This run uses the ASAP7 PDK with modified .lib files. The gates' delay, capacitance and power values were changed, so the results differ from those of the original ASAP7. The other PDK files (.lef, .gds, wire RC) are unchanged.

<file path="src/rtl/fetch_unit.sv">
// Instruction fetch: one outstanding word read, holds the result until decode takes it.
// Optional FETCH_TIMEOUT_EN adds a sticky fetch_fault after TIMEOUT_CYCLES without mem_ack.
module fetch_unit #(
    parameter int TIMEOUT_CYCLES = 16
) (
    input  logic        clock,
    input  logic        reset,
    input  logic [31:0] pc_value,
    input  logic        flush,
    input  logic        core_ready,
    input  logic [31:0] mem_rdata,
    input  logic        mem_ack,
    output logic        mem_req,
    output logic [31:0] mem_addr,
    output logic        pc_enable,
    output logic [31:0] instruction,
    output logic [31:0] instruction_pc,
    output logic        instruction_valid,
    output logic        fetch_fault
);

    typedef enum logic [1:0] {
        IDLE,
        WAIT,
        HOLD,
        DROP
    } state_t;

    state_t state;
    logic   timeout;

    assign pc_enable = flush | (state == HOLD && core_ready);

`ifdef FETCH_TIMEOUT_EN
    localparam int CW = $clog2(TIMEOUT_CYCLES + 1);

    logic [CW-1:0] wait_cnt;
    logic          busy;
    logic          leaving;

    // A flush in WAIT moves to DROP, which restarts the count.
    assign busy    = (state == WAIT) || (state == DROP);
    assign leaving = mem_ack || (state == WAIT && flush);
    assign timeout = busy && !leaving && (wait_cnt == CW'(TIMEOUT_CYCLES - 1));

    always_ff @(posedge clock or negedge reset) begin
        if (!reset) begin
            wait_cnt    <= '0;
            fetch_fault <= 1'b0;
        end else begin
            if (busy && !leaving && !timeout)
                wait_cnt <= wait_cnt + CW'(1);
            else
                wait_cnt <= '0;
            if (timeout)
                fetch_fault <= 1'b1;
        end
    end
`else
    logic unused_timeout_cfg;

    assign unused_timeout_cfg = ^TIMEOUT_CYCLES;
    assign timeout            = 1'b0;
    assign fetch_fault        = 1'b0;
`endif

    always_ff @(posedge clock or negedge reset) begin
        if (!reset) begin
            state             <= IDLE;
            mem_req           <= 1'b0;
            mem_addr          <= 32'h0;
            instruction       <= 32'h0;
            instruction_pc    <= 32'h0;
            instruction_valid <= 1'b0;
        end else begin
            unique case (state)
                IDLE: begin
                    if (!flush && !fetch_fault) begin
                        mem_addr <= {pc_value[31:2], 2'b00};
                        mem_req  <= 1'b1;
                        state    <= WAIT;
                    end
                end
                WAIT: begin
                    if (flush) begin
                        if (mem_ack) begin
                            mem_req <= 1'b0;
                            state   <= IDLE;
                        end else begin
                            state <= DROP;
                        end
                    end else if (mem_ack) begin
                        instruction       <= mem_rdata;
                        instruction_pc    <= mem_addr;
                        instruction_valid <= 1'b1;
                        mem_req           <= 1'b0;
                        state             <= HOLD;
                    end else if (timeout) begin
                        mem_req <= 1'b0;
                        state   <= IDLE;
                    end
                end
                HOLD: begin
                    if (flush || core_ready) begin
                        instruction_valid <= 1'b0;
                        state             <= IDLE;
                    end
                end
                DROP: begin
                    // The abandoned request stays up until memory answers it.
                    if (mem_ack || timeout) begin
                        mem_req <= 1'b0;
                        state   <= IDLE;
                    end
                end
                default: state <= IDLE;
            endcase
        end
    end

endmodule

</file>
<file path="config.mk">
export PLATFORM = asap7
export DESIGN_NAME = fetch_unit
export DESIGN_NICKNAME = d
export VERILOG_FILES = /design/src/rtl/fetch_unit.sv
export SDC_FILE = /design/constraint.sdc
export NUM_CORES = 1
export LEC_CHECK = 0
export BC_NLDM_LIB_FILES = /design/modified/asap7sc7p5t_AO_RVT_FF_nldm_211120.lib /design/modified/asap7sc7p5t_INVBUF_RVT_FF_nldm_220122.lib /design/modified/asap7sc7p5t_OA_RVT_FF_nldm_211120.lib /design/modified/asap7sc7p5t_SIMPLE_RVT_FF_nldm_211120.lib /design/modified/asap7sc7p5t_SEQ_RVT_FF_nldm_220123.lib
export BUFFER_PORTS_ARGS = -buffer_cell BUFx4_ASAP7_75t_R
export CAP_MARGIN = 20
export CORE_MARGIN = 1
export CORE_UTILIZATION = 52
export CORNER = BC
export DETAILED_ROUTE_END_ITERATION = 6
export PLACE_DENSITY = 0.87
export SETUP_SLACK_MARGIN = 10.0
export SYNTH_ARGS = -nofsm -noshare
export SYNTH_HDL_FRONTEND = slang
export SYNTH_SLANG_ARGS = --single-unit
</file>
<file path="constraint.sdc">
# times in ps, capacitances in fF
create_clock -name clock -period 206 [get_ports clock]
set_input_delay 30.9 -clock clock [delete_from_list [all_inputs] [get_ports clock]]
set_output_delay 30.9 -clock clock [all_outputs]
set_load 2 [all_outputs]
</file>
<file path="asap7_excerpts/config.mk">
# Excerpt of asap7/config.mk
# The design's config.mk overrides what is set with ?=.
export DONT_USE_CELLS          = *x1p*_ASAP7* *xp*_ASAP7*
export DONT_USE_CELLS          += SDF* ICG*
export PLACE_DENSITY ?= 0.60
export MIN_ROUTING_LAYER       ?= M2
export MIN_CLK_ROUTING_LAYER   ?= M4
export MAX_ROUTING_LAYER       ?= M7
</file>
<file path="asap7_excerpts/tech.lef">
# Excerpt of asap7/lef/asap7_tech_1x_201209.lef
LAYER M1
  TYPE ROUTING ;
  DIRECTION VERTICAL ;
  PITCH 0.036 ;
  WIDTH 0.018 ;
END M1
LAYER M2
  TYPE ROUTING ;
  DIRECTION HORIZONTAL ;
  WIDTH 0.018 ;
  PITCH 0.045 0.036 ;
END M2
LAYER M3
  TYPE ROUTING ;
  DIRECTION VERTICAL ;
  PITCH 0.036 ;
  WIDTH 0.018 ;
END M3
LAYER M4
  TYPE ROUTING ;
  DIRECTION HORIZONTAL ;
  PITCH 0.048 ;
  WIDTH 0.024 ;
END M4
LAYER M5
  TYPE ROUTING ;
  DIRECTION VERTICAL ;
  PITCH 0.048 ;
  WIDTH 0.024 ;
END M5
LAYER M6
  TYPE ROUTING ;
  DIRECTION HORIZONTAL ;
  PITCH 0.064 ;
  WIDTH 0.032 ;
END M6
LAYER M7
  TYPE ROUTING ;
  DIRECTION VERTICAL ;
  PITCH 0.064 ;
  WIDTH 0.032 ;
  TYPE ROUTING ;
  DIRECTION VERTICAL ;
END M7
# Excerpt of asap7/lef/asap7sc7p5t_28_R_1x_220121a.lef
SITE asap7sc7p5t
  CLASS CORE ;
  SIZE 0.054 BY 0.270 ;
END asap7sc7p5t
</file>
<file path="asap7_excerpts/setRC.tcl">
# Excerpt of asap7/setRC.tcl
# Resistance in kohm and capacitance in fF, per um of wire. Final timing uses extracted values instead.
set_layer_rc -layer M2 -resistance 4.62311E-02 -capacitance 1.84542E-01
set_layer_rc -layer M3 -resistance 3.63251E-02 -capacitance 1.53955E-01
set_layer_rc -layer M4 -resistance 2.03083E-02 -capacitance 1.89434E-01
set_layer_rc -layer M5 -resistance 1.93005E-02 -capacitance 1.71593E-01
set_layer_rc -layer M6 -resistance 1.18619E-02 -capacitance 1.76146E-01
set_layer_rc -layer M7 -resistance 1.25311E-02 -capacitance 1.47030E-01
set_wire_rc -signal -resistance 3.23151E-02 -capacitance 1.73323E-01
set_wire_rc -clock -resistance 5.13971E-02 -capacitance 1.44549E-01
</file>
<file path="asap7_excerpts/modified/cells.lib">
/* modified .lib (not the original values) */
/* Excerpt of the modified library that the flow read. It holds, for a selection of cell families,
   the type with the most total area after synthesis (run 1). It also covers part of the worst setup
   path after synthesis (run 1). Delay tables are given for some arcs of that path, cut to the rows
   and columns near its slews and loads. The other tables are samples, cut to their first index
   points. All files have the units and conditions of the first. Everything else is left out. */
/* /design/modified/asap7sc7p5t_AO_RVT_FF_nldm_211120.lib (modified) */
library (asap7sc7p5t_AO_RVT_FF_nldm_211120) {
  delay_model : table_lookup;
  capacitive_load_unit (1,ff);
  leakage_power_unit : "1pW";
  time_unit : "1ps";
  voltage_unit : "1V";
  nom_voltage : 0.77;
  lu_table_template (delay_template_7x7_x1) {
    variable_1 : input_net_transition;
    variable_2 : total_output_net_capacitance;
  }
  cell (AO21x1_ASAP7_75t_R) {
    area : 0.08748;
    leakage_power () {
      value : 110.72;
    }
    pin (Y) {
      direction : output;
      function : "(A1 * A2) + (B)";
    }
    pin (A1) {
      direction : input;
      capacitance : 0.638608;
    }
    pin (A2) {
      direction : input;
      capacitance : 0.653198;
    }
    pin (B) {
      direction : input;
      capacitance : 0.653497;
    }
  }
  cell (AO21x2_ASAP7_75t_R) {
    area : 0.10206;
    pin (Y) {
      direction : output;
      function : "(A1 * A2) + (B)";
      timing () {
        related_pin : "A2";
        timing_sense : positive_unate;
        timing_type : combinational;
        cell_fall (delay_template_7x7_x1) {
          index_1 ("5, 10, 20");
          index_2 ("1.44, 2.88");
          values ( \
            "23.5954, 27.0806", \
            "25.4664, 28.9527", \
            "29.7616, 33.2008" \
          );
        }
      }
    }
    pin (A1) {
      direction : input;
      capacitance : 0.638224;
    }
    pin (A2) {
      direction : input;
      capacitance : 0.654625;
    }
    pin (B) {
      direction : input;
      capacitance : 0.654885;
    }
  }
}
/* /design/modified/asap7sc7p5t_INVBUF_RVT_FF_nldm_220122.lib (modified) */
library (asap7sc7p5t_INVBUF_RVT_FF_nldm_211120) {
  lu_table_template (delay_template_7x7_x1) {
    variable_1 : input_net_transition;
    variable_2 : total_output_net_capacitance;
  }
  power_lut_template (power_template_7x7_x1) {
    variable_1 : input_transition_time;
    variable_2 : total_output_net_capacitance;
  }
  cell (BUFx2_ASAP7_75t_R) {
    area : 0.0729;
    leakage_power () {
      value : 159.171;
    }
    pin (Y) {
      direction : output;
      function : "A";
    }
    pin (A) {
      direction : input;
      capacitance : 0.54819;
    }
  }
  cell (BUFx6f_ASAP7_75t_R) {
    area : 0.1458;
    pin (Y) {
      direction : output;
      function : "A";
      timing () {
        related_pin : "A";
        timing_sense : positive_unate;
        timing_type : combinational;
        cell_fall (delay_template_7x7_x1) {
          index_1 ("20, 40");
          index_2 ("5.76, 11.52");
          values ( \
            "16.4571, 18.9235", \
            "20.5569, 23.1377" \
          );
        }
      }
    }
    pin (A) {
      direction : input;
      capacitance : 1.2665;
    }
  }
  cell (INVx1_ASAP7_75t_R) {
    area : 0.04374;
    leakage_power () {
      value : 49.5766;
    }
    pin (Y) {
      direction : output;
      function : "!A";
      internal_power () {
        related_pin : "A";
        rise_power (power_template_7x7_x1) {
          index_1 ("5, 10");
          index_2 ("0.72, 1.44");
          values ( \
            "0.115524, 0.118979", \
            "0.11123, 0.11331" \
          );
        }
      }
    }
    pin (A) {
      direction : input;
      capacitance : 0.656367;
    }
  }
  cell (INVx2_ASAP7_75t_R) {
    area : 0.05832;
    pin (Y) {
      direction : output;
      function : "!A";
      timing () {
        related_pin : "A";
        timing_sense : negative_unate;
        timing_type : combinational;
        cell_fall (delay_template_7x7_x1) {
          index_1 ("10, 20, 40");
          index_2 ("1.44, 2.88, 5.76");
          values ( \
            "7.32146, 10.0873, 14.6151", \
            "9.20647, 12.8978, 18.5378", \
            "11.5538, 16.5424, 24.0731" \
          );
        }
      }
    }
    pin (A) {
      direction : input;
      capacitance : 1.26763;
    }
  }
}
/* /design/modified/asap7sc7p5t_OA_RVT_FF_nldm_211120.lib (modified) */
library (asap7sc7p5t_OA_RVT_FF_nldm_211120) {
  lu_table_template (delay_template_7x7_x1) {
    variable_1 : input_net_transition;
    variable_2 : total_output_net_capacitance;
  }
  cell (OA21x2_ASAP7_75t_R) {
    area : 0.10206;
    leakage_power () {
      value : 105.37;
    }
    pin (Y) {
      direction : output;
      function : "(A1 * B) + (A2 * B)";
      timing () {
        related_pin : "A1";
        timing_sense : positive_unate;
        timing_type : combinational;
        cell_rise (delay_template_7x7_x1) {
          index_1 ("5, 10, 20");
          index_2 ("1.44, 2.88, 5.76");
          values ( \
            "21.4609, 24.9333, 30.8811", \
            "23.4663, 26.9394, 32.8826", \
            "27.311, 30.7484, 36.6795" \
          );
        }
      }
    }
    pin (A1) {
      direction : input;
      capacitance : 0.60599;
    }
    pin (A2) {
      direction : input;
      capacitance : 0.63552;
    }
    pin (B) {
      direction : input;
      capacitance : 0.623595;
    }
  }
}
/* /design/modified/asap7sc7p5t_SIMPLE_RVT_FF_nldm_211120.lib (modified) */
library (asap7sc7p5t_SIMPLE_RVT_FF_nldm_250407) {
  lu_table_template (delay_template_7x7) {
    variable_1 : input_net_transition;
    variable_2 : total_output_net_capacitance;
  }
  power_lut_template (power_template_7x7) {
    variable_1 : input_transition_time;
    variable_2 : total_output_net_capacitance;
  }
  cell (AND5x1_ASAP7_75t_R) {
    area : 0.11664;
    cell_leakage_power : 67.7067;
    leakage_power () {
      value : 67.7067;
    }
    pin (Y) {
      direction : output;
      function : "(A * B * C * D * E)";
      timing () {
        related_pin : "A";
        timing_sense : positive_unate;
        timing_type : combinational;
        cell_rise (delay_template_7x7) {
          index_1 ("5, 10");
          index_2 ("5.76, 11.52, 23.04");
          values ( \
            "45.2664, 63.908, 99.5634", \
            "46.6139, 65.2422, 100.914" \
          );
        }
      }
      internal_power () {
        related_pin : "E";
        rise_power (power_template_7x7) {
          index_1 ("5, 10");
          index_2 ("5.76, 11.52, 23.04");
          values ( \
            "0.336088, 0.33765, 0.329342", \
            "0.330729, 0.3313, 0.325281" \
          );
        }
      }
    }
    pin (A) {
      direction : input;
      capacitance : 0.514861;
    }
    pin (B) {
      direction : input;
      capacitance : 0.474145;
    }
    pin (C) {
      direction : input;
      capacitance : 0.47286;
    }
    pin (D) {
      direction : input;
      capacitance : 0.472567;
    }
    pin (E) {
      direction : input;
      capacitance : 0.509969;
    }
  }
  cell (NOR2x1_ASAP7_75t_R) {
    area : 0.08748;
    cell_leakage_power : 75.2316;
    leakage_power () {
      value : 75.2316;
    }
    pin (Y) {
      direction : output;
      function : "(!A * !B)";
      timing () {
        related_pin : "A";
        timing_sense : negative_unate;
        timing_type : combinational;
        cell_rise (delay_template_7x7) {
          index_1 ("5, 10, 20");
          index_2 ("0.72, 1.44");
          values ( \
            "10.1594, 12.9879", \
            "11.9842, 14.903", \
            "14.3352, 17.8152" \
          );
        }
      }
    }
    pin (A) {
      direction : input;
      capacitance : 1.47074;
    }
    pin (B) {
      direction : input;
      capacitance : 1.49066;
    }
  }
  cell (OR4x2_ASAP7_75t_R) {
    area : 0.11664;
    pin (Y) {
      direction : output;
      function : "(A) + (B) + (C) + (D)";
      timing () {
        related_pin : "B";
        timing_sense : positive_unate;
        timing_type : combinational;
        cell_fall (delay_template_7x7) {
          index_1 ("20, 40");
          index_2 ("2.88, 5.76");
          values ( \
            "52.5096, 60.1147", \
            "58.9564, 66.5421" \
          );
        }
      }
    }
    pin (A) {
      direction : input;
      capacitance : 0.880317;
    }
    pin (B) {
      direction : input;
      capacitance : 0.82272;
    }
    pin (C) {
      direction : input;
      capacitance : 0.819655;
    }
    pin (D) {
      direction : input;
      capacitance : 0.843818;
    }
  }
  cell (OR5x1_ASAP7_75t_R) {
    area : 0.11664;
    cell_leakage_power : 73.2072;
    leakage_power () {
      value : 73.2072;
    }
    pin (Y) {
      direction : output;
      function : "(A) + (B) + (C) + (D) + (E)";
    }
    pin (A) {
      direction : input;
      capacitance : 0.760236;
    }
    pin (B) {
      direction : input;
      capacitance : 0.700121;
    }
    pin (C) {
      direction : input;
      capacitance : 0.697435;
    }
    pin (D) {
      direction : input;
      capacitance : 0.697979;
    }
    pin (E) {
      direction : input;
      capacitance : 0.75261;
    }
  }
  cell (TIEHIx1_ASAP7_75t_R) {
    area : 0.04374;
    cell_leakage_power : 1.49618;
    leakage_power () {
      value : 1.49618;
    }
    pin (H) {
      direction : output;
      function : "1";
    }
  }
}
/* /design/modified/asap7sc7p5t_SEQ_RVT_FF_nldm_220123.lib (modified) */
library (asap7sc7p5t_SEQ_RVT_FF_nldm_220123) {
  lu_table_template (delay_template_7x7) {
    variable_1 : input_net_transition;
    variable_2 : total_output_net_capacitance;
  }
  power_lut_template (passive_power_template_7x1) {
    variable_1 : input_transition_time;
  }
  cell (DFFASRHQNx1_ASAP7_75t_R) {
    area : 0.37908;
    leakage_power () {
      value : 171.604;
    }
    pin (QN) {
      direction : output;
      function : "IQN";
      timing () {
        related_pin : "CLK";
        timing_sense : non_unate;
        timing_type : rising_edge;
        cell_rise (delay_template_7x7) {
          index_1 ("5, 10, 20");
          index_2 ("2.88, 5.76");
          values ( \
            "46.3054, 55.9834", \
            "47.8334, 57.5094", \
            "50.5411, 60.2201" \
          );
        }
      }
    }
    pin (CLK) {
      direction : input;
      capacitance : 0.447805;
      internal_power () {
        when : "(!D * !RESETN * !SETN * !QN)";
        rise_power (passive_power_template_7x1) {
          index_1 ("5, 10, 20");
          values ( \
            "0.244185, 0.240652, 0.23723" \
          );
        }
      }
    }
    pin (D) {
      direction : input;
      capacitance : 0.554852;
    }
    pin (RESETN) {
      direction : input;
      capacitance : 0.714589;
    }
    pin (SETN) {
      direction : input;
      capacitance : 1.03637;
    }
    ff (IQN,IQNN) {
      clear : "!SETN";
      clocked_on : "CLK";
      next_state : "!D";
      preset : "!RESETN";
    }
  }
}
</file>
The following results are with the modified .lib, not the original.
Word level (Yosys, flattened, before mapping)
Index checks and enable logic that the tools add are counted.

cells by class
  equal/unequal tests = 10
  muxes and demuxes = 14
  bitwise operators = 2
  reductions and logical operators = 11

operator list
  cell                  count
  $mux W2               6
  $ne A2 B2 Y1 const B  4
  $pmux W2 S4           1
  $reduce_and A4 Y1     2
  $reduce_and A3 Y1     2
  $mux W1               5
  $eq A2 B2 Y1 const B  2
  $ne A2 B1 Y1 const B  2
  $pmux W1 S2           2
  $ne A3 B3 Y1 const B  1
  $reduce_bool A3 Y1    1
  $eq A2 B1 Y1 const B  1
  $logic_not A2 Y1      1
  $reduce_and A2 Y1     1
  $reduce_bool A2 Y1    1
  $reduce_or A2 Y1      1
  $logic_and A1 B1 Y1   1
  $logic_or A1 B1 Y1    1
  $not A1 Y1            1
  $or A1 B1 Y1          1

storage, ports and cells
  bits in registers = 96
  output and inout port bits = 100
  word-level logic and storage cells = 43

Longest topological paths before layout
Gate-level depths: netlist (run 1).

  word-level depth = 4
  depth in mapped cells = 6
  gate-level depth less buffers = 3

Worst setup path before layout (run 1)
Ideal clock, no wire load.

  path kind = register to register
  start = register state[1]
  end = register instruction[10]
  library setup time = 5.8 ps
  arrival time = 170.0 ps
  required time = 200.2 ps
  setup slack = 30.2 ps
  cell stages (with the launch flop) = 5
  period minus slack after synthesis = 175.8 ps
  cell sequence = DFFASRHQNx1 -> INVx2 -> OR4x2 -> BUFx6f -> AO21x2

on the way
  longest elaborated chain between the ends = 2

ends and longest elaborated chain
  item                                line  text
  start, declared                     29    state_t state;
  start signal, assigned              69    state <= IDLE;
  start signal, assigned              81    state <= WAIT;
  start signal, assigned              88    state <= IDLE;
  $eq A2 B1 Y1                        76    unique case (state)
  $reduce_and A3 Y1 (no source line)  -
  end signal, assigned                93    instruction <= mem_rdata;
  end, declared                       16    output logic [31:0] instruction,

No other way between the ends.
A chain may end at the register's enable or synchronous reset.

Worst setup path in the final report (run 1)
  start = register state[0]
  end = register instruction[15]

The elaborated chain is that of the path after synthesis.

Cells and area after synthesis (run 1), for the excerpt's cell types
instances and area
  library cell      count  area (um^2)
  DFFASRHQNx1       96     36.392
  INVx1             95     4.155
  AND5x1            33     3.849
  BUFx2             49     3.572
  OR5x1             29     3.383
  AO21x1            37     3.237
  AO21x2            29     2.960
  OA21x2            29     2.960
  BUFx6f            4      0.583
  INVx2             2      0.117
  OR4x2             1      0.117
  NOR2x1            1      0.087
  TIEHIx1           1      0.044
  other types (10)  45     4.432
  all cells         451    65.887

Cell delays on the worst setup path before layout (run 1)
Ideal clock, no wire load.

start of the path
  path kind = register to register
  clock arrival at the launching flip-flop = 0.0 ps

arcs
  library cell  pins       edge in and out  input transition (ps)  load (fF)  cell delay (ps)  arrival at the output (ps)
  DFFASRHQNx1   CLK to QN  rise to rise     0.0                    3.47       46.8             46.8
  INVx2         A to Y     rise to fall     30.8                   4.69       19.0             65.8
  OR4x2         B to Y     fall to fall     23.7                   5.75       61.3             127.1
  BUFx6f        A to Y     fall to fall     33.8                   7.01       19.8             146.9
  AO21x2        A2 to Y    fall to fall     9.4                    0.55       23.1             170.0

end of the path
  arrival time = 170.0 ps
  required time = 200.2 ps
  setup slack = 30.2 ps

The following results are with the modified .lib, not the original.
==> results.md, run 1 <==
- Hold repair after CTS inserted 0 buffers.
- The number of hold violations in the final report is 0.
- The average via count per standard cell is 7.02.
- The final-layout setup total negative slack is 0 ps.
- Data on the critical path is required at its endpoint by 244 ps.
- The category of the critical setup timing path is reg2reg.
- For this run, the number of standard cells in the final layout without fillers is 782.
- In the routed design, unresolved DRC markers number 0.
- The total power density per cell area is 35600 nW/um^2.
- Setup violations remaining at the end of the flow were counted as 0.
- After layout, the minimum clock period comes to 191 ps.
- The die span in x is 13.3 um.
- The die is 13.3 um tall.
- The placed instance area is 87.0 um^2.
- Setup slack on the worst reg-to-reg path comes out at 15 ps.
- TritonCTS built the clock tree.
- The share of synthesized area occupied by flip-flops and latches is 0.552.
- The remaining global-route overflow is 0.
- Buffers placed on the I/O ports in this run total 161.
- The number of different library cells used by synthesis comes to 23.
- The first global-routing pass estimated 2560 um of wire.
- For this design the top-level I/O count stands at 169.
- The routed design has 1620 um of wire.
- TritonCTS created 9 clock buffers.
- The final-stage net count is 764.
- The post-synthesis instance total is 451.
- The remaining antenna violation count is 0.
- After the first detailed-routing iteration, the DRC count stood at 116.
- Clock tree synthesis selected as its root buffer the cell BUFx4_ASAP7_75t_R.
- The mean area per synthesized cell is 0.146 um^2.
- The number of synthesized register bits is 96.
- The die covers 176 um^2.
- The critical path startpoint is state[0].
- In this run the core area contains 41 standard-cell rows.
- The total of warnings raised by yosys is 1.
- IR analysis of the VDD net gives a maximum drop of 15.2 mV.
- The worst-skew pair later-pin latency is 42 ps.
- Measured against its own limit, the worst slew margin works out to 0.470.
- Along the worst path, the maximum fanout reaches 32.
- The share of the synthesized netlist area taken by xor and xnor gates is 0.
- Counting every sink on the clock net gives 96.
- The region available for standard cell placement spans 124 um^2.
- Of the total synthesized cell area, the portion taken by full adders, half adders and majority gates is 0.
- Hold timing on the final database bottoms out at a slack of 2.60 ps.
- The pre-antenna-repair detailed-routing pass consisted of 3 iterations.
- The ratio of cells with drive above 1 in the final layout is 0.381.
- The endpoint identified for the worst register-to-register timing path is instruction[15].
- The final standard cell area without fillers is 89.7 um^2.
- The number of cells on the worst reg-to-reg path is 5.
- The kind of end point of the critical path is a register.
- The run finished with clean final reports.
- The area growth from synthesis to final layout is 36.1%.
- The actual transition at the worst max-transition pin is 169 ps.
- The number of antenna diodes in the final layout is 0.
- The global-route usage over all layers is 0.112.
- The maximum number of pins on one net before global-route repair is 97.
- The longest clock path from root to sink contains 2 buffers.
- The worst hold path belongs to the class in2async.
- The startpoint of the most critical register-to-register path is state[0].
- Setup repair after global routing left no endpoint under its margin.
- Clock-pin slew was measured on the worst setup and hold paths at 18 ps.
- The compound-gate portion of the synthesized area is 0.143.
- The share of synthesized cell area in and, or, nand and nor gates is 0.174.
- The routed layout has 5487 vias.
- The period utilization is 0.928.
- The setup clock skew after layout is 1.80 ps.
- The number of max-slew violations in the final report came to 0.
- The via count of the first global-routing pass is 5133.
- Data arrives at the worst endpoint at 230 ps.
- The total power consumption of the routed design is 3.19 mW.
- After synthesis, the largest family of logic cells by area is simple AND/OR/NAND/NOR gates.
- At the end of routability-driven placement, the weighted congestion stood at 0.571.
- Based on the critical path, the design can be clocked at up to 5.23 GHz.
- The average routed wire per standard cell is 2.07 um.
- The worst setup path is launched from a register.
- The number of placed instances with taps included is 761.
- The netlist area before placement is 65.9 um^2.
- The most critical setup path has its endpoint at instruction[15].
- Summed over all cells, the static leakage comes to 58.2 nW.
- The wire-length estimate of the detail-placed layout is 1160 um.
- The number of H-tree branching levels is 3.
- For this configuration, the core starts out at a cell density of 0.532.
- The max-cap check violation count is 0.
metal layers:
layer / GRT usage / share of wire / wire, um / up-vias
M3: 0.232 / 0.51 / 825 / 508
M7: 0 / 0 / 0 / -
M1: - / - / - / 1946
M6: 0 / 0 / 0 / 0
M2: 0.237 / 0.31 / 499 / 2908
M4: 0.0315 / 0.12 / 190 / 123
M5: 0.0534 / 0.064 / 104 / 2
report_power, final:
group,internal [mW],total (mW),switching (mW)
clock,0.228,0.434,0.205
sequential,0.876,0.981,0.105
combinational,0.840,1.78,0.939
state kept, by name (all words and copies together), names as in the netlist:
name               count
instruction           32
mem_req                1
state                  2
instruction_pc        30
instruction_valid      1
mem_addr              30
critical path: stages (launching register included):
cell                     delay, ps
DFFASRHQNx1_ASAP7_75t_R         46
BUFx3_ASAP7_75t_R               17
BUFx6f_ASAP7_75t_R              17
OR4x2_ASAP7_75t_R               52
BUFx3_ASAP7_75t_R               21
AO21x2_ASAP7_75t_R              29
cells in the final DEF (no fill, tap or decap):
cell type                count
BUFx4_ASAP7_75t_R          169
DFFASRHQNx1_ASAP7_75t_R     96
TIEHIx1_ASAP7_75t_R         96
INVx1_ASAP7_75t_R           95
AO21x1_ASAP7_75t_R          37
AND5x1_ASAP7_75t_R          33
AND4x1_ASAP7_75t_R          31
AO21x2_ASAP7_75t_R          29
OR5x1_ASAP7_75t_R           29
OA21x2_ASAP7_75t_R          29
BUFx3_ASAP7_75t_R           20
BUFx6f_ASAP7_75t_R           6
AND3x1_ASAP7_75t_R           5
TIELOx1_ASAP7_75t_R          5
BUFx12_ASAP7_75t_R           4
INVx2_ASAP7_75t_R            2
OR3x1_ASAP7_75t_R            2
BUFx2_ASAP7_75t_R            2
OR2x2_ASAP7_75t_R            1
INVx5_ASAP7_75t_R            1
OR4x2_ASAP7_75t_R            1
AND2x2_ASAP7_75t_R           1
NOR2x1_ASAP7_75t_R           1
OR4x1_ASAP7_75t_R            1
AOI21x1_ASAP7_75t_R          1
OAI21x1_ASAP7_75t_R          1
BUFx8_ASAP7_75t_R            1
BUFx4f_ASAP7_75t_R           1
how the worst min path moves through the flow:
stage,start,to,cells past startpoint
after detailed placement,instruction_pc[31],instruction_pc[31],1
after global routing,reset,instruction_pc[24],1
after floorplan,reset,instruction[0],0
after global placement,instruction_pc[31],instruction_pc[31],1
final,reset,instruction_pc[24],1
after CTS,reset,instruction_pc[24],1
cell usage after synthesis, drive strengths merged:
master / instances / share of area
OR4: 2 / 0.0033
NOR2: 1 / 0.0013
OR3: 2 / 0.0027
OR5: 29 / 0.051
AND3: 5 / 0.0066
OA21: 29 / 0.045
BUF: 53 / 0.063
OR2: 1 / 0.0013
INV: 98 / 0.066
AND2: 1 / 0.0013
DFFASRHQN: 96 / 0.55
AND4: 31 / 0.048
TIELO: 1 / 0.00066
AO21: 66 / 0.094
AND5: 33 / 0.058
OAI21: 1 / 0.0018
AOI21: 1 / 0.0018
TIEHI: 1 / 0.00066
area by class of cell:
class / count / area [um^2]
sequential: 96 / 36.4
fill: 602 / 34.0
multi-input combinational: 202 / 20.9
timing repair buffer: 187 / 19.1
tie: 101 / 4.42
inverter: 98 / 4.37
tap: 82 / 2.39
clock buffer: 16 / 2.17
logic make-up after synthesis:
logic type	after synthesis
other cells	2
simple gates	105
flops	96
buf+inv	151
compound gates	97
through the flow:
| step | util | worst slack [ps] |
|---|---|---|
| 2_1_floorplan | - | 30.2 |
| 3_3_place_gp | 0.703 | 20.7 |
| 3_5_place_dp | 0.703 | 19.3 |
| 4_1_cts | 0.724 | 11.7 |
| 5_1_grt | 0.725 | 10.6 |
| 6_report | 0.725 | 14.8 |
what timing repair did:
action | CTS | global route
setup endpoints to repair | 1 | 19
pin swaps | 0 | 2
setup buffers | 4 | 1
gates resized for setup | 0 | 3
Power figures use the tool's default switching activity.
==> run 2: changes to the inputs <==
--- a/config.mk
+++ b/config.mk
@@ -5,6 +5,7 @@
 export SDC_FILE = /design/constraint.sdc
 export NUM_CORES = 1
 export LEC_CHECK = 0
+export ABC_AREA = 1
 export BC_NLDM_LIB_FILES = /design/modified/asap7sc7p5t_AO_RVT_FF_nldm_211120.lib /design/modified/asap7sc7p5t_INVBUF_RVT_FF_nldm_220122.lib /design/modified/asap7sc7p5t_OA_RVT_FF_nldm_211120.lib /design/modified/asap7sc7p5t_SIMPLE_RVT_FF_nldm_211120.lib /design/modified/asap7sc7p5t_SEQ_RVT_FF_nldm_220123.lib
 export BUFFER_PORTS_ARGS = -buffer_cell BUFx4_ASAP7_75t_R
 export CAP_MARGIN = 20
The following results are with the modified .lib, not the original.
==> results.md, run 2 <==
- Counting flops per register, the top entry is instruction.
- The final route contains 4539 vias.
- Of the post-synthesis cell area, the dominant cell type holds 0.571.
- The number of cells on the worst reg-to-reg path is 8.
- The category of the critical setup timing path is reg2out.
- The total power consumption of the routed design is 3.09 mW.
- Once placement completed, the tool counted placed cells totaling 764.
- The clock arrives with 2.66 ps of skew.
- The global-route usage over all layers is 0.0936.
- The biggest area contributor in the post-synthesis netlist is DFFASRHQNx1_ASAP7_75t_R.
- Summing all non-filler instances in the final layout gives an area of 89.8 um^2.
- From bottom edge to top edge, the die measures 13.1 um.
- The slowest stage of the critical path belongs to the cell DFFASRHQNx1_ASAP7_75t_R.
- In this run the remaining antenna-violating nets after routing total 0.
- The placeable core region is 119 um^2.
- For this design the static power due to leakage is 60.5 nW.
- Traced cell by cell, the critical path runs through BUFx3, INVx5, NAND2x2, OAI21x1, BUFx4.
- The detailed placement HPWL is 1040 um.
- The number of fill cells in the layout is 598.
- Setup total negative slack on the finished layout was measured at 0 ps.
- The via count of the first global-routing pass was 4451.
- After detailed routing, the total wire length is 1270 um.
- Ranked by total cell area, the synthesized netlist is headed by DFFASRHQNx1_ASAP7_75t_R 57%, NAND2x1_ASAP7_75t_R 13%, OAI21x1_ASAP7_75t_R 12%.
- Entering global routing, the biggest net connects 59 pins.
- The kind of cell with the highest combined delay on the critical path is buffers and inverters.
- Together, buffers and inverters on the worst path number 3.
- The wire length on M3 is 588 um.
- Summed over all layers, the global routing overflow is 0.
- The number of max-slew violations in the final report was 0.
- The buffer levels on the longest clock path is 2.
- The tightest hold path in the finished design has a slack of 5.67 ps.
- Counting instances in the post-synthesis netlist gives the leading cell types as 99 x INVx1_ASAP7_75t_R, 96 x DFFASRHQNx1_ASAP7_75t_R, 96 x NAND2x1_ASAP7_75t_R.
- The ratio of cells with drive above 1 in the final layout is 0.346.
- The root buffer cell is BUFx4_ASAP7_75t_R.
- The number of H-tree branching levels is 3.
- From left edge to right edge, the die measures 13.1 um.
- The number of rows created at floorplan is 40.
- The startpoint of the most critical register-to-register path is state[1].
- The most used flip-flop cell after synthesis is DFFASRHQNx1_ASAP7_75t_R.
- The achievable clock frequency is 5.22 GHz.
- The average routed wire per standard cell is 1.61 um.
- Yosys instantiated no cell more often than INVx1_ASAP7_75t_R.
- The setup slack of the worst register-to-register path is 16 ps.
- The critical path startpoint is state[1].
- The netlist area before placement is 63.8 um^2.
- The flow ran to the end, and the final reports show no timing, DRC or antenna violations.
- The number of synthesized register bits is 96.
- The wire length on M4 is 180 um.
- The biggest fanout along the worst timing path is 4.
- The required time at the endpoint of the critical path is 175 ps.
- The maximum ir drop on the vdd rail is 19.0 mV.
- The initial utilization of the core area, before any placement, comes to 0.536.
- In this run, CTS created clock tree buffers numbering 9.
- The top-level I/O count is 169.
- The average via count per standard cell is 5.75.
- The length of the first detailed-routing pass in iterations is 3.
- For this block, the initial DRC count from the detailed router was 53.
- The most common library cell in the layout ignoring fill and taps is BUFx4_ASAP7_75t_R.
- The share of the Yosys chip area taken by registers is 0.571.
- The number of antenna repair diodes is 0.
- The count of cell types in the netlist is 18.
- At the end of routability-driven placement, the weighted congestion stood at 0.546.
- The floorplan step defined a die boundary enclosing 171 um^2.
- Data on the critical path arrives at its endpoint at 161 ps.
- Relative to the synthesized area, the layout overhead comes to 40.8%.
- The number of hold violations in the final report was 0.
- The tightest min-delay check is of the in2async type.
- The count of endpoints failing setup in the final report is 0.
- The worst-skew pair later-pin latency is 42 ps.
- The placed instance area is 87.2 um^2.
- After the last flow step, the layout net total stands at 773.
- Counting every sink on the clock net gives 96.
- The first global-routing pass estimated 2060 um of wire.
- Dividing the final minimum period by the clock period gives 0.931.
- After detailed routing, the wire length on M2 is 427 um.
- TritonCTS built the clock tree.
- For this run, the number of Yosys warnings is 1.
- The critical path runs through a total of 5 cells.
- The library cells used most frequently in the layout, excluding fill and tap cells, are 170 x BUFx4_ASAP7_75t_R, 99 x INVx1_ASAP7_75t_R, 96 x DFFASRHQNx1_ASAP7_75t_R, 96 x TIEHIx1_ASAP7_75t_R, 95 x NAND2x1_ASAP7_75t_R.
- The number of DRC violations after detailed routing is 0.
- Clock-pin slew was measured on the worst setup and hold paths at 17 ps.
- The register with the most flip-flops in the layout has 32 of them.
- The critical path endpoint is pc_enable.
- In this run the power density over the cells is 34400 nW/um^2.
- The delay contributed by the slowest stage of the critical path is 45 ps.
- The critical path startpoint category is a register.
- STA classifies the critical path endpoint as a primary output.
- The post-synthesis instance total is 430.
- Setup repair after global routing could not meet its margin everywhere.
- After synthesis, the mean cell area works out to 0.148 um^2.
- At the pin with the least slew margin, the transition time is 106 ps.
- The final critical-path required period is 192 ps.
- The final standard cell count with taps included and fillers excluded is 789.
- The largest registers in the layout are instruction (32), instruction_pc (30), mem_addr (30).
- The tool flagged a number of max-cap violations equal to 0.
- The worst pin sits at a relative slew slack of 0.670.
- In this run the tool buffered the top-level ports with 161 buffer cells.
- The capture point of the worst reg-to-reg path is instruction[0].
- The share of synthesized flip-flops with an asynchronous set or reset is 1.00.
run 2: cell types whose count changed after synthesis, moves of 29 or more:
cell / change
AO21x2_ASAP7_75t_R: -29
NAND2x1_ASAP7_75t_R: +96
BUFx2_ASAP7_75t_R: -29
AND4x1_ASAP7_75t_R: -31
OAI21x1_ASAP7_75t_R: +65
AND5x1_ASAP7_75t_R: -33
OR5x1_ASAP7_75t_R: -29
AO21x1_ASAP7_75t_R: -35
run 2: worst min path at each step:
stage          slack, ps              end       startpoint
2_1_floorplan         14   instruction[0]            reset
3_3_place_gp          40  instruction[13]  instruction[13]
3_5_place_dp          41  instruction[12]  instruction[12]
4_1_cts                2   instruction[1]            reset
5_1_grt                3  instruction[20]    mem_rdata[20]
6_report               6   instruction[2]            reset
run 2: layer usage:
layer,track usage,up-vias,part of all wire
M1,-,1717,-
M2,0.199,2432,0.34
M3,0.178,309,0.46
M4,0.0517,81,0.14
M5,0.0359,0,0.056
M6,0,0,0
M7,0,-,0
run 2: worst register-to-register path: stages, from the launching register on:
cell and delay, ps:
DFFASRHQNx1_ASAP7_75t_R 45, BUFx3_ASAP7_75t_R 15, BUFx3_ASAP7_75t_R 12, NAND2x2_ASAP7_75t_R 11
NOR2x2_ASAP7_75t_R 23, BUFx6f_ASAP7_75t_R 21, BUFx3_ASAP7_75t_R 31, NAND2x1_ASAP7_75t_R 14
OAI21x1_ASAP7_75t_R 13
run 2: report_power, final:
group,switching [mW],total (mW),internal (mW)
logic,0.813,1.56,0.750
clock network,0.203,0.362,0.159
registers,0.272,1.17,0.895
total,1.29,3.09,1.80
run 2: cell families (layout without fill, tap and decap cells):
family	after synthesis	in the layout	share of synthesized area
other	2	101	0.00137
flip-flops	96	96	0.571
AND/OR/NAND/NOR	103	103	0.147
buffers and inverters	128	308	0.103
AO/OA/AOI/OAI	101	101	0.178
run 2: area by class of cell:
type | count | area (um^2) | share of cell area
inverter | 102 | 4.55 | 0.0507
sequential | 96 | 36.4 | 0.405
clock buffer | 14 | 1.59 | 0.0177
timing repair buffer | 190 | 19.5 | 0.218
tap | 80 | 2.33 | 0.0260
clock inverter | 2 | 0.146 | 0.00162
tie | 101 | 4.42 | 0.0492
multi-input combinational | 204 | 20.8 | 0.232
run 2: timing repair:
action / CTS / global route
pin swaps: 1 / 1
endpoints found under the setup margin: 9 / 22
hold buffers: 0 / 1
setup buffers: 2 / 6
endpoints found under the hold margin: 0 / 12
resized for setup: 2 / 2
run 2: through the flow:
stage	util	setup WS, ps
after detailed placement	0.733	9.57
after CTS	0.750	10.5
final	0.755	14.3
after global placement	0.733	15.5
after floorplan	-	15.0
after global routing	0.755	7.54
==> run 3: changes to the inputs <==
--- a/config.mk
+++ b/config.mk
@@ -7,7 +7,7 @@
 export LEC_CHECK = 0
 export ABC_AREA = 1
 export BC_NLDM_LIB_FILES = /design/modified/asap7sc7p5t_AO_RVT_FF_nldm_211120.lib /design/modified/asap7sc7p5t_INVBUF_RVT_FF_nldm_220122.lib /design/modified/asap7sc7p5t_OA_RVT_FF_nldm_211120.lib /design/modified/asap7sc7p5t_SIMPLE_RVT_FF_nldm_211120.lib /design/modified/asap7sc7p5t_SEQ_RVT_FF_nldm_220123.lib
-export BUFFER_PORTS_ARGS = -buffer_cell BUFx4_ASAP7_75t_R
+export BUFFER_PORTS_ARGS = -buffer_cell BUFx2_ASAP7_75t_R
 export CAP_MARGIN = 20
 export CORE_MARGIN = 1
 export CORE_UTILIZATION = 52
The following results are with the modified .lib, not the original.
==> results.md, run 3 (same netlist as run 2, synthesis figures left out) <==
- Buffers placed on the I/O ports in this run total 161.
- The area of combinational cells with multiple inputs is 20.8 um^2.
- Clock tree synthesis selected as its root buffer the cell BUFx4_ASAP7_75t_R.
- The global placer's final weighted congestion is 0.550.
- The post-place setup slack is 12.4 ps.
- The largest registers in the layout are instruction (32), instruction_pc (30), mem_addr (30).
- Once detail routing completed, the nets flagged for antenna violations numbered 0.
- Along the worst path, the maximum fanout reaches 32.
- 169 I/O pins were placed.
- The die covers 171 um^2.
- The max-cap check violation count is 0.
- The normalized max-slew margin is 0.730.
- The setup check on the worst reg-to-reg path leaves a slack of 14 ps.
- The category of the critical setup timing path is reg2reg.
- From bottom edge to top edge, the die measures 13.1 um.
- The CTS tree is done.
- The number of DRC violations after detailed routing is 0.
- After clock tree synthesis, the clock-pin slew on the worst setup and hold paths is 18 ps.
- For this configuration, the core starts out at a cell density of 0.536.
- The global-route usage over all layers is 0.0900.
- The number of antenna repair diodes is 0.
- The detailed placement HPWL is 983 um.
- STA puts the critical path data required time at 234 ps.
- In the detailed route, the total length drawn on M3 is 574 um.
- After global routing the overflow that remains totals 0.
- The worst min-delay path category is in2reg.
- In the global route stage, M3 resource usage came out at 0.168.
- The smallest clock period supported by the final layout is computed as 192 ps.
- The number of hold violations in the final report is 0.
- M2 is the most crowded layer.
- Adding up every negative setup slack in the final design gives 0 ps.
- The ratio of cells with drive above 1 in the final layout is 0.347.
- The number of placed instances, taps included, is 759.
- Setup slack on the critical path of the routed design comes to 14.5 ps.
- The M2 capacity usage during global routing is 0.205.
- In the global route stage, M4 resource usage came out at 0.0414.
- Detailed routing placed a total of 191 um of wire on M4.
- The count of endpoints failing setup in the final report is 0.
- Leaving out fill and tap cells, the most frequent cells in the layout are 176 x BUFx2_ASAP7_75t_R, 99 x INVx1_ASAP7_75t_R, 96 x DFFASRHQNx1_ASAP7_75t_R, 96 x TIEHIx1_ASAP7_75t_R, 95 x NAND2x1_ASAP7_75t_R.
- The run finished with clean final reports.
- The maximum ir drop on the vdd rail is 17.0 mV.
- The final standard cell count with taps included and fillers excluded is 791.
- The length of the first detailed-routing pass in iterations is 3.
- Ranked by flip-flop count, first place goes to instruction.
- The number of buffers created by CTS is 9.
- From synthesis to final layout, the design area changed by 33.4%.
- The maximum number of pins on one net before global-route repair is 46.
- The detailed router finished its first iteration with 95 violations.
- The first-pass GRT wire length is 1960 um.
- For this design the ratio of total power to cell area is 34000 nW/um^2.
- The via count of the first global-routing pass was 4284.
- The average routed wire per standard cell is 1.57 um.
- The most common library cell in the layout ignoring fill and taps is BUFx2_ASAP7_75t_R.
- The layout has 605 filler cells.
- At the end of the flow, the number of nets in the layout was 775.
- The floorplan step defined a core boundary enclosing 119 um^2.
- The critical path startpoint category is a register.
- The number of max-slew violations in the final report is 0.
- The total via count in the routed design is 4489.
- Measured along the x axis, the die boundary spans 13.1 um.
- The routed design has 1250 um of wire.
- The kind of end point of the critical path is a register.
- No sink is reached through more buffers than the 2 on the longest clock path.
- The clock tree synthesis step divided the H-tree into 3 levels.
- Setup repair after global routing could not meet its margin everywhere.
- Summed over all cells, the static leakage comes to 50.2 nW.
- The sink count of the clock tree is 96.
- At the pin with the least slew margin, the transition time is 86.5 ps.
- The period utilization is 0.930.
- The number of rows created at floorplan is 40.
- The worst hold slack is 0.556 ps.
- The setup clock skew after layout is 3.15 ps.
- Derived from the worst setup path, the maximum achievable clock frequency is 5.22 GHz.
- Summing all flip-flop and latch instances after layout gives 36.4 um^2.
- The arrival time reported for the critical path endpoint is 220 ps.
- The total routed wire length on the M2 layer is 416 um.
- The worst-skew pair later-pin latency is 43 ps.
- The average via count per standard cell is 5.68.
- The register with the most flip-flops in the layout has 32 of them.
==> run 3: cell count changes in the layout (fill, tap and decap cells not counted) <==
| cell | before | now |
|---|---|---|
| BUFx6f_ASAP7_75t_R | 10 | 7 |
| INVx5_ASAP7_75t_R | 1 | 0 |
| INVx4_ASAP7_75t_R | 0 | 1 |
| BUFx16f_ASAP7_75t_R | 0 | 1 |
| INVx3_ASAP7_75t_R | 2 | 1 |
| BUFx2_ASAP7_75t_R | 3 | 176 |
| BUFx4_ASAP7_75t_R | 170 | 9 |
| BUFx3_ASAP7_75t_R | 18 | 12 |
| BUFx8_ASAP7_75t_R | 3 | 2 |
==> run 3: worst paths after layout <==
| kind | end | startpoint | cells past startpoint |
|---|---|---|---|
| max in group asynchronous | instruction_pc[27] | reset | 3 |
| setup / recovery | instruction[27] | state[0] | 7 |
| hold / removal | mem_addr[13] | pc_value[13] | 3 |
| min in group asynchronous | instruction_pc[7] | reset | 3 |
| setup reg to reg | instruction[27] | state[0] | 7 |
| hold reg to reg | instruction[8] | instruction[8] | 1 |
==> run 3: timing repair <==
action	CTS	global route
setup endpoints to repair	1	31
setup buffers	1	3
gates resized for setup	2	3
hold buffers	2	10
hold endpoints to repair	12	10
==> run 3: worst max-delay path: stages (launching register included) <==
cell	delay, ps
DFFASRHQNx1_ASAP7_75t_R	47
INVx2_ASAP7_75t_R	18
NAND2x2_ASAP7_75t_R	12
NOR2x2_ASAP7_75t_R	16
BUFx6f_ASAP7_75t_R	20
BUFx6f_ASAP7_75t_R	28
NAND2x1_ASAP7_75t_R	14
OAI21x1_ASAP7_75t_R	10
==> run 3: routing by layer <==
metal	vias to the layer above	part of all wire
M1	1721	-
M2	2372	0.33
M3	317	0.46
M4	79	0.15
M5	0	0.050
M6	0	0
M7	-	0
==> run 3: layout make-up <==
cell class	count	share of cell area
Tap cell	80	0.0274
Timing Repair Buffer	192	0.173
Clock buffer	15	0.0213
Inverter	102	0.0533
Clock inverter	1	0.000857
Sequential cell	96	0.428
Tie cell	101	0.0519
Multi-Input combinational cell	204	0.245
==> run 3: power breakdown <==
part           internal, mW  leakage (nW)  total [mW]  switching (mW)
combinational         0.531          37.4        1.34           0.806
sequential            0.895          10.1        1.17           0.272
clock                 0.180          2.72       0.388           0.207
total                  1.61          50.2        2.89            1.28
==> run 3: metrics by stage <==
| step | instance area, um^2 | util | power (mW) |
|---|---|---|---|
| after global placement | 81.8 | 0.688 | 2.47 |
| final | 85.1 | 0.715 | 2.89 |
| after global routing | 85.1 | 0.715 | 3.02 |
| after CTS | 84.0 | 0.706 | 2.89 |
| after detailed placement | 81.8 | 0.688 | 2.50 |
| after floorplan | 68.1 | - | 1.99 |
